[config.mk]
export PLATFORM = ihp-sg13g2
export DESIGN_NAME = melody_sequencer
export DESIGN_NICKNAME = d
export VERILOG_FILES = /design/src/rtl/melody_sequencer_pkg.sv /design/src/rtl/melody_sequencer_tone_core.sv /design/src/rtl/melody_sequencer.sv
export SDC_FILE = /design/constraint.sdc
export NUM_CORES = 1
export LEC_CHECK = 0
export ABC_AREA = 1
export BUFFER_PORTS_ARGS = -buffer_cell sg13g2_buf_4
export CAP_MARGIN = 20
export CORE_MARGIN = 22
export CORE_UTILIZATION = 50
export CTS_BUF_LIST = sg13g2_buf_16
export DETAILED_ROUTE_END_ITERATION = 8
export PLACE_DENSITY = 0.75
export RECOVER_POWER = 25
export SYNTH_ARGS = -nofsm -noshare
export SYNTH_HDL_FRONTEND = slang
export SYNTH_HIERARCHICAL = 1
export SYNTH_SLANG_ARGS = --single-unit
[constraint.sdc]
create_clock -name clock -period 1.85 [get_ports clock]
set_input_delay 0.185 -clock clock [delete_from_list [all_inputs] [get_ports clock]]
set_output_delay 0.185 -clock clock [all_outputs]
set_load 0.1 [all_outputs]
[src/rtl/melody_sequencer_pkg.sv]
// Shared types for the melody sequencer: FSM states and note table entry layout.
package melody_sequencer_pkg;

   localparam int unsigned HALF_PERIOD_W = 16;
   localparam int unsigned DURATION_W    = 8;
   localparam int unsigned ENTRY_W       = HALF_PERIOD_W + DURATION_W;

   typedef enum logic [2:0] {
      ST_IDLE,
      ST_LOAD,
      ST_PLAY,
      ST_GAP,
      ST_DONE
   } state_t;

   // Table entry: half_period in clock cycles (0 = rest), duration in ticks (0 = end marker)
   typedef struct packed {
      logic [HALF_PERIOD_W-1:0] half_period;
      logic [DURATION_W-1:0]    duration;
   } note_entry_t;

endpackage

[src/rtl/melody_sequencer_tone_core.sv]
// Square-wave generator: toggles out every half_period cycles while enabled.
module tone_core
   import melody_sequencer_pkg::*;
(
   input  logic                     clock,
   input  logic                     reset_n,
   input  logic                     enable,
   input  logic                     restart,
   input  logic [HALF_PERIOD_W-1:0] half_period,
   output logic                     out
);

   logic [HALF_PERIOD_W-1:0] count;

   // Phase counter and output toggle; held at zero when disabled or restarted
   always_ff @(posedge clock or negedge reset_n) begin
      if (!reset_n) begin
         count <= '0;
         out   <= 1'b0;
      end else if (!enable || restart) begin
         count <= '0;
         out   <= 1'b0;
      end else if (count == half_period - HALF_PERIOD_W'(1)) begin
         count <= '0;
         out   <= ~out;
      end else begin
         count <= count + HALF_PERIOD_W'(1);
      end
   end

endmodule

[src/rtl/melody_sequencer.sv]
// Note-table driven melody player: plays each entry for duration ticks, then a one-tick gap.
module melody_sequencer
   import melody_sequencer_pkg::*;
#(
   parameter int unsigned CLOCK_FREQUENCY = 12000000,
   parameter int unsigned TICK_HZ         = 100,
   parameter int unsigned SONG_LEN        = 16
) (
   input  logic                        clock,
   input  logic                        reset_n,
   input  logic                        start,
   input  logic                        stop,
   input  logic                        loop_en,
   input  logic                        wr_en,
   input  logic [$clog2(SONG_LEN)-1:0] wr_addr,
   input  logic [ENTRY_W-1:0]          wr_data,
   output logic                        busy,
   output logic                        done,
   output logic [$clog2(SONG_LEN)-1:0] note_index,
   output logic                        tone_en,
   output logic                        audio_out
);

   localparam int unsigned TICKS_PER_CYCLE = CLOCK_FREQUENCY / TICK_HZ;
   localparam int unsigned TICK_W = (TICKS_PER_CYCLE > 1) ? $clog2(TICKS_PER_CYCLE) : 1;
   localparam int unsigned IDX_W  = $clog2(SONG_LEN);

   state_t                   state;
   note_entry_t              note_table [SONG_LEN];
   logic [HALF_PERIOD_W-1:0] half_period_q;
   logic [DURATION_W-1:0]    dur_cnt;
   logic [TICK_W-1:0]        tick_cnt;

   note_entry_t entry_c;
   logic        tick_wrap_c;
   logic        last_c;
   logic        note_end_c;
   logic        tone_on_c;
   logic        restart_c;

   // Table write port, open only while idle; contents survive reset
   always_ff @(posedge clock) begin
      if (wr_en && state == ST_IDLE) begin
         note_table[wr_addr] <= note_entry_t'(wr_data);
      end
   end

   // Next-cycle tone enable so the tone core silences on the same edge tone_en drops
   always_comb begin
      entry_c     = note_table[note_index];
      tick_wrap_c = (tick_cnt == TICK_W'(TICKS_PER_CYCLE - 1));
      last_c      = (note_index == IDX_W'(SONG_LEN - 1));
      note_end_c  = (state == ST_PLAY) && tick_wrap_c && (dur_cnt == DURATION_W'(1));
      restart_c   = (state == ST_LOAD);
      tone_on_c   = !stop &&
                    (((state == ST_LOAD) && (entry_c.duration != '0) && (entry_c.half_period != '0)) ||
                     ((state == ST_PLAY) && tone_en && !note_end_c));
   end

   // Playback FSM with registered outputs
   always_ff @(posedge clock or negedge reset_n) begin
      if (!reset_n) begin
         state         <= ST_IDLE;
         busy          <= 1'b0;
         done          <= 1'b0;
         note_index    <= '0;
         tone_en       <= 1'b0;
         half_period_q <= '0;
         dur_cnt       <= '0;
         tick_cnt      <= '0;
      end else begin
         done    <= 1'b0;
         tone_en <= tone_on_c;
         if (state != ST_IDLE && stop) begin
            state    <= ST_IDLE;
            busy     <= 1'b0;
            dur_cnt  <= '0;
            tick_cnt <= '0;
         end else begin
            case (state)
               ST_IDLE: begin
                  if (start && !stop) begin
                     state      <= ST_LOAD;
                     busy       <= 1'b1;
                     note_index <= '0;
                  end
               end
               ST_LOAD: begin
                  if (entry_c.duration == '0) begin
                     // An end marker at entry 0 never loops, avoiding an empty infinite song
                     if (loop_en && note_index != '0) begin
                        state      <= ST_LOAD;
                        note_index <= '0;
                     end else begin
                        state <= ST_DONE;
                        done  <= 1'b1;
                     end
                  end else begin
                     half_period_q <= entry_c.half_period;
                     dur_cnt       <= entry_c.duration;
                     tick_cnt      <= '0;
                     state         <= ST_PLAY;
                  end
               end
               ST_PLAY: begin
                  if (tick_wrap_c) begin
                     tick_cnt <= '0;
                     if (dur_cnt == DURATION_W'(1)) begin
                        state <= ST_GAP;
                     end else begin
                        dur_cnt <= dur_cnt - DURATION_W'(1);
                     end
                  end else begin
                     tick_cnt <= tick_cnt + TICK_W'(1);
                  end
               end
               ST_GAP: begin
                  if (tick_wrap_c) begin
                     tick_cnt <= '0;
                     if (!last_c) begin
                        state      <= ST_LOAD;
                        note_index <= note_index + IDX_W'(1);
                     end else if (loop_en) begin
                        state      <= ST_LOAD;
                        note_index <= '0;
                     end else begin
                        state <= ST_DONE;
                        done  <= 1'b1;
                     end
                  end else begin
                     tick_cnt <= tick_cnt + TICK_W'(1);
                  end
               end
               ST_DONE: begin
                  state <= ST_IDLE;
                  busy  <= 1'b0;
               end
               default: begin
                  state <= ST_IDLE;
                  busy  <= 1'b0;
               end
            endcase
         end
      end
   end

   tone_core u_tone_core (
      .clock       (clock),
      .reset_n     (reset_n),
      .enable      (tone_on_c),
      .restart     (restart_c),
      .half_period (half_period_q),
      .out         (audio_out)
   );

endmodule

==> run summary, run 1 <==
cell total after placement = 3031
maximum clock rate = 0.485 GHz
TAP cells = 0
Clock Skew = 0.0136 ns
final setup margin = -0.210 ns
final hold slack = 0.0734 ns
chip height = 323 um
register area share after synthesis = 0.571
first-pass GRT wire length = 132000 um
Placement Setup Slack = -0.281 ns
placer congestion estimate = 0.489
period utilization = 1.11
worst skew pair latency = 0.32 ns
Required @ worst endpoint = 2.04 ns
Area Growth Syn to Fin = 29.2%
DIE WIDTH = 323 um
Max FO, Critical Path = 8
Iter 0 DRT Violations = 1280
total power = 42.3 mW
synthesized flop and latch total = 452
Tightest Pin Transition = 0.437 ns
synth warn = 4
# IOs = 42
share of cells above drive strength 1 = 0.138
most area-hungry cell type in the Yosys netlist = dfrbpq_1
max-slew violations = 0
vias in the first global route = 18900
commonest register cell after synthesis = dfrbpq_1
status = complete, but fails checks
Metal4 Track Usage GR = 0.00319
top cells by area, synth = dfrbpq_1, nand2_1, o21ai_1
RSZ-0062 raised after global routing = yes
max-fanout violation count = 1
root buffer cell = buf_16
CTS H-tree lvls = 4
DRC viols = 0
CTS clk-pin slew, worst paths = 0.02 ns
Metal4 WL = 5160 um
Reg-to-Reg Start = note_index[0]
total global-route track usage = 0.108
worst hold-check path type = in -> reg
CTS buffer count = 74
Worst path top cell family by delay = simple AND/OR/NAND/NOR gates
Hold Startpoint = wr_data[22]
CTS tree = done
RR Endpoint = u_tone_core/count[4]
R2R cell count = 19
Final #Nets = 3231
Post-DRT Antenna Nets = 0
Netlist Area Pre-Place = 0.0388 sq mm
hold depth = 3
CP Cell Sequence = inv_4 -> nor2_2 -> buf_8 -> buf_16 -> buf_16 -> buf_8 -> a22oi_1 -> nand3_1 -> nand3_1 -> nand2_2 -> nor2_2 -> and2_1 -> nand2_2 -> nor2_2 -> o21ai_1 -> nor2b_2 -> nand2_2 -> buf_8 -> nor2b_1
routed len/inst = 27.4 um
Yosys top cell area share = 0.571
WL Metal2 = 44400 um
violated checks = max-fanout violations, negative setup slack
Initial Util = 0.505
Post-DP HPWL = 63600 um
max cap viols = 0
minimum clock period = 2.06 ns
post-DR vias/cell = 6.06
# rows = 73
ant diodes = 0
pin count of the biggest net entering global routing = 17
Hold-fix buffers, CTS = 0
DR WL Metal3 = 38100 um
type of origin of the critical path = flip-flop
Hold EP = note_table[2][22]
CP endpoint kind = flip-flop
post-synth cell types = 32
Crit Path Category = reg -> reg
Leakage = 2060 nW
Pre-antenna DRT Iters = 5
Max VDD drop = 20100 uV
Finished Layout Cells = 3203
TNS Setup = -8.64 ns
power density over cell area = 843 mW/mm^2
routed vias = 19400
final hold viol count = 0
Buf/Inv on CP = 6
Most Crowded Layer GR = Metal2
Syn Area/Cell = 16.2 sq um
number of antenna violations at the first check in global routing = 0
CP max stage delay = 0.24 ns
Metal2 Track Usage GR = 0.268
area of the core = 0.0768 sq mm
Reg2Reg Setup Slack = -0.21 ns
Metal3 Usage GRT = 0.171
Synth Instances = 2391
Slew headroom = 0.826
Max Root-Sink Buffers = 3
Die ar. = 0.104 sq mm
CTS sink cnt = 452
CP arrival = 2.25 ns
Routed WL = 87700 um
Port Buffer Count = 41
Slowest-stage cell, CP = dfrbpq_2
grt total ovfl = 0
final number of setup-violating endpoints = 138
## how the worst max path moves through the flow
stage | startpoint | to | cells past startpoint
floorplan | note_index[0] | u_tone_core/count[11] | 21
global placement | note_index[1] | u_tone_core/count[15] | 19
detailed placement | note_index[1] | u_tone_core/count[12] | 19
CTS | note_index[0] | u_tone_core/count[1] | 19
global route | note_index[1] | u_tone_core/count[4] | 19
finish | note_index[0] | u_tone_core/count[4] | 19
## placed cells by master (no fill, tap or decap), types with 84 or more instances in the layout
master    netlist  routed
nor2b_1        88      84
buf_1          88     303
tiehi           1     384
buf_16          0     101
dfrbpq_1      452     449
inv_1          93      92
a22oi_1       130     130
nand2_1       647     600
buf_2          64      86
o21ai_1       409     409
## metal layers
| layer | vias up | share of wire |
|---|---|---|
| Metal1 | 9597 | - |
| Metal2 | 9030 | 0.51 |
| Metal3 | 794 | 0.43 |
| Metal4 | 2 | 0.059 |
| Metal5 | - | 0.00032 |
## state kept, by name (all words and copies together) (netlist names)
signal	flops
busy	1
done	1
dur_cnt	8
half_period_q	16
note_index	4
note_table	384
state	3
tick_cnt	17
tone_en	1
u_tone_core/count	16
u_tone_core/out	1
## worst register-to-register path, delay by kind of cell, from the launching register on
kind | cells | stage delay, ns
buffers and inverters | 6 | 0.48
AOI/OAI and AO/OA | 2 | 0.20
and+or+nand+nor | 11 | 1.01
DFF | 1 | 0.24
## what timing repair did
action                                  CTS  global route
setup buffers                            86            40
endpoints found under the setup margin   59           200
resized for setup                       120            93
pin swaps                                47            38
## through the flow
| stage | area (sq um) | utilization |
|---|---|---|
| after global placement | 44500 | 0.579 |
| final | 50100 | 0.653 |
| after floorplan | 41900 | - |
| after detailed placement | 44500 | 0.579 |
| after CTS | 49700 | 0.646 |
| after global routing | 50100 | 0.653 |
## logic make-up after synthesis
family | share of synthesized area
flops | 0.571
other cells | 0.000187
compound gates | 0.155
buf+inv | 0.0592
simple gates | 0.196
xor+xnor | 0.0112
mux | 0.00748
## cells in the mapped netlist (all sizes together) (12+ instances only)
cell	n
a21oi	95
a22oi	130
buf	181
dfrbpq	452
inv	98
mux2	16
nand2	652
nand3	82
nand4	12
nor2	111
nor2b	88
nor3	18
o21ai	409
xnor2	26
## cell type report
class | instances | area (sq um)
clock buffers | 81 | 3670
clock inverters | 1 | 10.9
fillers | 3599 | 26700
inverters | 98 | 604
multi-input cells | 1659 | 14800
flip-flops and latches | 452 | 22100
tie cells | 384 | 2790
repair buffers | 528 | 6140
## power by group
part | total (mW) | switching, mW | internal, mW
sequential | 21.3 | 1.76 | 19.5
clock | 9.41 | 3.05 | 6.36
combinational | 11.6 | 6.09 | 5.49
Note: power is estimated with default switching activity, not from simulation.
==> inputs of run 2 (changes only) <==
Settings changed: ABC_AREA 1 to 0, CAP_MARGIN 20 to 40.
==> run summary, run 2 <==
status = complete, but fails checks (unchanged)
violated checks = max-fanout violations, negative setup slack (unchanged)
fin area = 0.0489 sq mm (was 0.0501 sq mm)
Finished Layout Cells = 2233 (was 3203)
post-DR vias/cell = 6.26 (was 6.06)
Routed WL = 72800 um (was 87700 um)
xor-xnor portion of the synthesized cell area = 0.0108 (was 0.0112)
area of the core = 0.0792 sq mm (was 0.0768 sq mm)
DRC viols = 0 (unchanged)
Hold-fix buffers, CTS = 0 (unchanged)
worst skew pair latency = 0.32 ns (about the same)
Tightest Pin Transition = 0.472 ns (was 0.437 ns)
max reg flops = 384 (unchanged)
Max VDD drop = 9680 uV (was 20100 uV)
Synth Instances = 1595 (was 2391)
most common cell in the netlist = dfrbpq_1 (was nand2_1)
total power = 38.2 mW (was 42.3 mW)
root buffer cell = buf_16 (unchanged)
total global-route track usage = 0.0885 (was 0.108)
max-fanout violation count = 1 (unchanged)
top cells by area, synth = dfrbpq_1, mux2_1, mux4_1 (was dfrbpq_1, nand2_1, o21ai_1)
Initial Util = 0.508 (was 0.505)
largest registers = note_table (384), tick_cnt (17) (unchanged)
period utilization = 1.05 (was 1.11)
Crit Path Category = reg -> reg (unchanged)
Leakage = 2290 nW (was 2060 nW)
most area-hungry cell type in the Yosys netlist = dfrbpq_1 (unchanged)
number of antenna violations at the first check in global routing = 0 (unchanged)
Port Buffer Count = 41 (unchanged)
minimum clock period = 1.93 ns (was 2.06 ns)
Area Growth Syn to Fin = 21.4% (was 29.2%)
type of origin of the critical path = flip-flop (unchanged)
Max Root-Sink Buffers = 3 (unchanged)
chip height = 328 um (was 323 um)
main combinational cell family by area after synthesis = multiplexers (was simple AND/OR/NAND/NOR gates)
commonest non-fill, non-tap cell in the layout = dfrbpq_1 (was nand2_1)
post-synth cell types = 40 (was 32)
Post-DP HPWL = 53600 um (was 63600 um)
DP Area = 0.0446 sq mm (was 0.0445 sq mm)
final hold slack = 0.0704 ns (was 0.0734 ns)
vias in the first global route = 15100 (was 18900)
first-pass GRT wire length = 111000 um (was 132000 um)
Max FO, Critical Path = 8 (unchanged)
Yosys top cell area share = 0.550 (was 0.571)
final number of setup-violating endpoints = 32 (was 138)
commonest non-fill, non-tap cells in the layout = dfrbpq_1, mux2_1, tiehi (was nand2_1, dfrbpq_1, o21ai_1)
routed len/inst = 32.6 um (was 27.4 um)
Die ar. = 0.107 sq mm (was 0.104 sq mm)
CP endpoint kind = flip-flop (unchanged)
DIE WIDTH = 328 um (was 323 um)
maximum clock rate = 0.517 GHz (was 0.485 GHz)
routed vias = 14000 (was 19400)
Final #Nets = 2261 (was 3231)
CP arrival = 2.12 ns (was 2.25 ns)
Slew headroom = 0.812 (was 0.826)
pin count of the biggest net entering global routing = 17 (unchanged)
Required @ worst endpoint = 2.03 ns (was 2.04 ns)
ant diodes = 0 (unchanged)
placer congestion estimate = 0.477 (was 0.489)
CTS sink cnt = 452 (unchanged)
Iter 0 DRT Violations = 634 (was 1280)
final setup margin = -0.0848 ns (was -0.210 ns)
CTS tree = done (unchanged)
power density over cell area = 781 mW/mm^2 (was 843 mW/mm^2)
max-slew violations = 0 (unchanged)
synth warn = 4 (unchanged)
final hold viol count = 0 (unchanged)
TAP cells = 0 (unchanged)
CTS buffer count = 74 (unchanged)
cell total after placement = 2123 (was 3031)
CTS clk-pin slew, worst paths = 0.02 ns (about the same)
# IOs = 42 (unchanged)
RSZ-0062 raised after global routing = yes (unchanged)
fraction of the mapped netlist area in compound gates = 0.0299 (was 0.155)
synthesized flop and latch total = 452 (unchanged)
synth cell count leaders = dfrbpq_1, mux2_1, mux4_1 (was nand2_1, dfrbpq_1, o21ai_1)
Pre-antenna DRT Iters = 5 (unchanged)
Final Core Density = 0.617 (was 0.653)
commonest register cell after synthesis = dfrbpq_1 (unchanged)
CTS H-tree lvls = 4 (unchanged)
worst hold-check path type = in -> reg (unchanged)
mux cell area share after synthesis = 0.293 (was 0.00748)
Clock Skew = 0.00922 ns (was 0.0136 ns)
Syn Area/Cell = 25.2 sq um (was 16.2 sq um)
largest register by flop count = note_table (unchanged)
register area share after synthesis = 0.550 (was 0.571)
# rows = 74 (was 73)
max cap viols = 0 (unchanged)
simple-gate area share of the yosys netlist = 0.0633 (was 0.196)
share of cells above drive strength 1 = 0.123 (was 0.138)
grt total ovfl = 0 (unchanged)
Netlist Area Pre-Place = 0.0403 sq mm (was 0.0388 sq mm)
Post-DRT Antenna Nets = 0 (unchanged)
-- run 2: cell types whose count changed in the layout (fill, tap and decap cells not counted), moves of 51 or more --
cell | previous run | this run
o21ai_1 | 409 | 60
nor2b_1 | 84 | 17
nand3_1 | 82 | 23
buf_1 | 303 | 200
nand2_1 | 600 | 36
inv_1 | 92 | 27
nand2_2 | 52 | 1
mux4_1 | 0 | 112
mux2_1 | 16 | 410
a22oi_1 | 130 | 12
-- run 2: logic make-up (layout without fill, tap and decap cells) --
kind of cell,Yosys count,after routing
mux,526,526
flops,452,452
simple gates,265,265
buf+inv,199,454
compound gates,122,122
xor+xnor,30,30
other cells,1,384
-- run 2: layer usage --
layer | vias up | GRT usage | routed length [um]
Metal1 | 7157 | - | -
Metal2 | 6525 | 0.216 | 38300
Metal3 | 279 | 0.144 | 32900
Metal4 | 7 | 0.00111 | 1690
Metal5 | - | 0 | 22
-- run 2: power by group --
| part | internal (mW) | switching (mW) | total (mW) |
|---|---|---|---|
| clock | 6.36 | 3.03 | 9.38 |
| combinational | 4.92 | 3.02 | 7.94 |
| sequential | 19.2 | 1.67 | 20.9 |
-- run 2: path summary, 6_finish.rpt --
check                               from                    end  slack [ns]  cells after the start
max                        note_index[0]  u_tone_core/count[10]       -0.08                     13
min reg2reg                   dur_cnt[2]             dur_cnt[2]        0.31                      2
min in group asynchronous        reset_n                   done        0.23                      1
min                          wr_data[17]      note_table[8][17]        0.07                      2
max in group asynchronous        reset_n   u_tone_core/count[7]        1.09                      3
max reg2reg                note_index[0]  u_tone_core/count[10]       -0.08                     13
-- run 2: through the flow --
| stage | TNS (ns) | worst slack [ns] |
|---|---|---|
| finish | -1.60 | -0.0848 |
| global placement | -12.38 | -0.262 |
| detailed placement | -14.77 | -0.337 |
| global route | -11.02 | -0.226 |
| CTS | -5.05 | -0.211 |
| floorplan | -2.65 | -0.214 |
-- run 2: worst max-delay path, cell delays in order, from the launching register on --
cell,delay (ns)
dfrbpq_2,0.19
buf_8,0.08
buf_16,0.08
buf_2,0.13
mux4_1,0.23
a22oi_1,0.07
and3_1,0.10
and3_1,0.09
and3_2,0.12
nor4_2,0.16
a21o_1,0.19
nand2b_2,0.15
buf_8,0.13
nor3_2,0.08
-- run 2: final cells by class --
type,count,area (sq um)
clock inverters,1,10.9
flip-flops and latches,452,22200
multi-input cells,943,16100
clock buffers,81,3670
repair buffers,342,4010
tie cells,384,2790
fillers,3614,30300
inverters,30,169
-- run 2: what timing repair did --
item / in CTS / in global routing
cloned: 0 / 0
pin swaps: 22 / 20
setup buffers: 22 / 10
endpoints found under the setup margin: 67 / 63
resized for setup: 42 / 16
==> inputs of run 3 (changes only) <==
Settings changed: CELL_PAD_IN_SITES_DETAIL_PLACEMENT set to 0, CELL_PAD_IN_SITES_GLOBAL_PLACEMENT set to 1, CORE_UTILIZATION 50 to 49, GPL_ROUTABILITY_DRIVEN set to 0, PLACE_DENSITY 0.75 to 0.83.
==> run summary, run 3 (synthesis results as in run 2) <==
Post-DP HPWL = 55000 um (was 53600 um)
max reg flops = 384 (unchanged)
Hold EP = note_table[8][9] (was note_table[8][17])
clock share of power = 0.245 (was 0.246)
final number of setup-violating endpoints = 39 (was 32)
root buffer cell = buf_16 (unchanged)
Die ar. = 0.109 sq mm (was 0.107 sq mm)
cell total after placement = 2122 (was 2123)
routed len/inst = 33.3 um (was 32.6 um)
Area Growth Syn to Fin = 22.5% (was 21.4%)
Reg-to-Reg Start = note_index[0] (unchanged)
Comb pwr share = 0.212 (was 0.208)
violated checks = max-fanout violations, negative setup slack (unchanged)
Reg power frac = 0.543 (was 0.546)
WL Metal2 = 39900 um (was 38300 um)
post-DR vias/cell = 6.20 (was 6.26)
largest register by flop count = note_table (unchanged)
Post-DRT Antenna Nets = 0 (unchanged)
Finished Layout Cells = 2242 (was 2233)
chip height = 331 um (was 328 um)
largest registers = note_table (384), tick_cnt (17) (unchanged)
DP Area = 0.0449 sq mm (was 0.0446 sq mm)
number of antenna violations at the first check in global routing = 0 (unchanged)
sw power = 7.79 mW (was 7.71 mW)
RSZ-0062 raised after global routing = yes (unchanged)
first-pass GRT wire length = 113000 um (was 111000 um)
Required @ worst endpoint = 2.05 ns (was 2.03 ns)
FF+latch area = 0.0222 sq mm (unchanged)
Slew headroom = 0.821 (was 0.812)
Final Core Density = 0.608 (was 0.617)
TNS Setup = -3.57 ns (was -1.60 ns)
CTS sink cnt = 452 (unchanged)
# IOs = 42 (unchanged)
final hold viol count = 0 (unchanged)
maximum clock rate = 0.503 GHz (was 0.517 GHz)
type of origin of the critical path = flip-flop (unchanged)
Buf/Inv on CP = 4 (unchanged)
commonest non-fill, non-tap cells in the layout = dfrbpq_1, mux2_1, tiehi (unchanged)
final setup margin = -0.138 ns (was -0.0848 ns)
minimum clock period = 1.99 ns (was 1.93 ns)
ant diodes = 0 (unchanged)
total global-route track usage = 0.0895 (was 0.0885)
status = complete, but fails checks (unchanged)
Initial Util = 0.496 (was 0.508)
switching portion of total power = 0.203 (was 0.202)
Leakage = 2410 nW (was 2290 nW)
internal power = 30.6 mW (was 30.5 mW)
DIE WIDTH = 331 um (was 328 um)
Slowest-stage cell, CP = mux4_1 (unchanged)
period utilization = 1.07 (was 1.05)
max-fanout violation count = 1 (unchanged)
Pre-antenna DRT Iters = 5 (unchanged)
TAP cells = 0 (unchanged)
CTS clk-pin slew, worst paths = 0.02 ns (about the same)
crit path from = note_index[0] (unchanged)
Clock Skew = 0.00727 ns (was 0.00922 ns)
CP endpoint kind = flip-flop (unchanged)
# rows = 75 (was 74)
pin count of the biggest net entering global routing = 17 (unchanged)
routed vias = 13900 (was 14000)
max-slew violations = 0 (unchanged)
Routed WL = 74700 um (was 72800 um)
CP Cell Sequence = buf_8 -> buf_8 -> buf_4 -> mux4_1 -> mux4_1 -> nor4_2 -> nand4_1 -> a21o_1 -> nand2b_2 -> buf_2 -> nor2_2 -> mux2_1 (was buf_8 -> buf_16 -> buf_2 -> mux4_1 -> a22oi_1 -> and3_1 -> and3_1 -> and3_2 -> nor4_2 -> a21o_1 -> nand2b_2 -> buf_8 -> nor3_2)
Tightest Pin Transition = 0.448 ns (was 0.472 ns)
Port Buffer Count = 41 (unchanged)
Metal4 WL = 1180 um (was 1690 um)
Crit Path Category = reg -> reg (unchanged)
RR Endpoint = u_tone_core/out (was u_tone_core/count[10])
Max VDD drop = 7140 uV (was 9680 uV)
max cap viols = 0 (unchanged)
Worst path top cell family by delay = multiplexers (was simple AND/OR/NAND/NOR gates)
Max Root-Sink Buffers = 3 (unchanged)
fill cell count = 3708 (was 3614)
power density over cell area = 779 mW/mm^2 (was 781 mW/mm^2)
vias in the first global route = 15000 (was 15100)
commonest non-fill, non-tap cell in the layout = dfrbpq_1 (unchanged)
multi-input logic area = 0.0161 sq mm (about the same)
area of the core = 0.0811 sq mm (was 0.0792 sq mm)
Max FO, Critical Path = 6 (was 8)
CTS tree = done (unchanged)
grt total ovfl = 0 (unchanged)
Reg2Reg Setup Slack = -0.14 ns (was -0.08 ns)
DRC viols = 0 (unchanged)
R2R cell count = 12 (was 13)
share of cells above drive strength 1 = 0.138 (was 0.123)
Final #Nets = 2270 (was 2261)
CP max stage delay = 0.26 ns (was 0.23 ns)
Hold-fix buffers, CTS = 0 (unchanged)
Iter 0 DRT Violations = 675 (was 634)
Hold Startpoint = wr_data[9] (was wr_data[17])
CTS H-tree lvls = 4 (unchanged)
DR WL Metal3 = 33600 um (was 32900 um)
worst hold-check path type = in -> reg (unchanged)
final hold slack = 0.0675 ns (was 0.0704 ns)
fin area = 0.0493 sq mm (was 0.0489 sq mm)
worst skew pair latency = 0.32 ns (about the same)
hold depth = 2 (unchanged)
CP arrival = 2.18 ns (was 2.12 ns)
CTS buffer count = 74 (unchanged)
[run 3: changes by cell type in the layout (fill, tap and decap cells not counted), moves of 4 or more]
cell / delta
buf_1: -16
a21oi_1: -8
a21oi_2: +8
buf_8: +5
buf_2: +10
buf_4: +6
buf_16: +4
[run 3: worst reg2reg max path, stage by stage, from the launching register on]
cell	delay, ns
dfrbpq_2	0.21
buf_8	0.10
buf_8	0.08
buf_4	0.14
mux4_1	0.25
mux4_1	0.26
nor4_2	0.19
nand4_1	0.19
a21o_1	0.16
nand2b_2	0.07
buf_2	0.09
nor2_2	0.03
mux2_1	0.11
[run 3: routing by layer]
| layer | part of all wire | track usage | vias to the layer above |
|---|---|---|---|
| Metal1 | - | - | 7193 |
| Metal2 | 0.53 | 0.216 | 6500 |
| Metal3 | 0.45 | 0.148 | 202 |
| Metal4 | 0.016 | 0.000827 | 2 |
| Metal5 | 0.00021 | 0 | - |
[run 3: how the worst max path moves through the flow]
stage                                 end  slack, ns  depth (start not counted)
final                     u_tone_core/out      -0.14                         12
after floorplan           u_tone_core/out      -0.21                         14
after CTS                 u_tone_core/out      -0.16                         12
after global placement        tick_cnt[1]      -0.33                         11
after detailed placement      tick_cnt[5]      -0.38                         11
after global routing      u_tone_core/out      -0.27                         13
[run 3: layout make-up]
type | count | share of cell area
multi-input cells | 943 | 0.327
inverters | 30 | 0.00342
flip-flops and latches | 452 | 0.449
clock inverters | 1 | 0.000221
clock buffers | 81 | 0.0745
tie cells | 384 | 0.0565
repair buffers | 351 | 0.0886
[run 3: metrics by stage]
step / power, mW / setup WS [ns]
2_1_floorplan: 26.3 / -0.214
3_3_place_gp: 28.2 / -0.327
3_5_place_dp: 28.5 / -0.382
4_1_cts: 38.4 / -0.161
5_1_grt: 39.8 / -0.274
6_report: 38.4 / -0.138
[run 3: power groups by stage]
stage	Combinational, mW	Clock (mW)	Sequential [mW]
2_1_floorplan	6.00	0	20.3
3_3_place_gp	7.37	0	20.8
3_5_place_dp	7.53	0	21.0
4_1_cts	8.04	9.46	20.9
5_1_grt	8.77	9.79	21.2
6_report	8.13	9.40	20.9
[run 3: repair_timing]
item,4_1_cts,5_1_grt
endpoints found under the setup margin,67,66
setup buffers,23,19
pin swaps,31,25
gates resized for setup,68,11
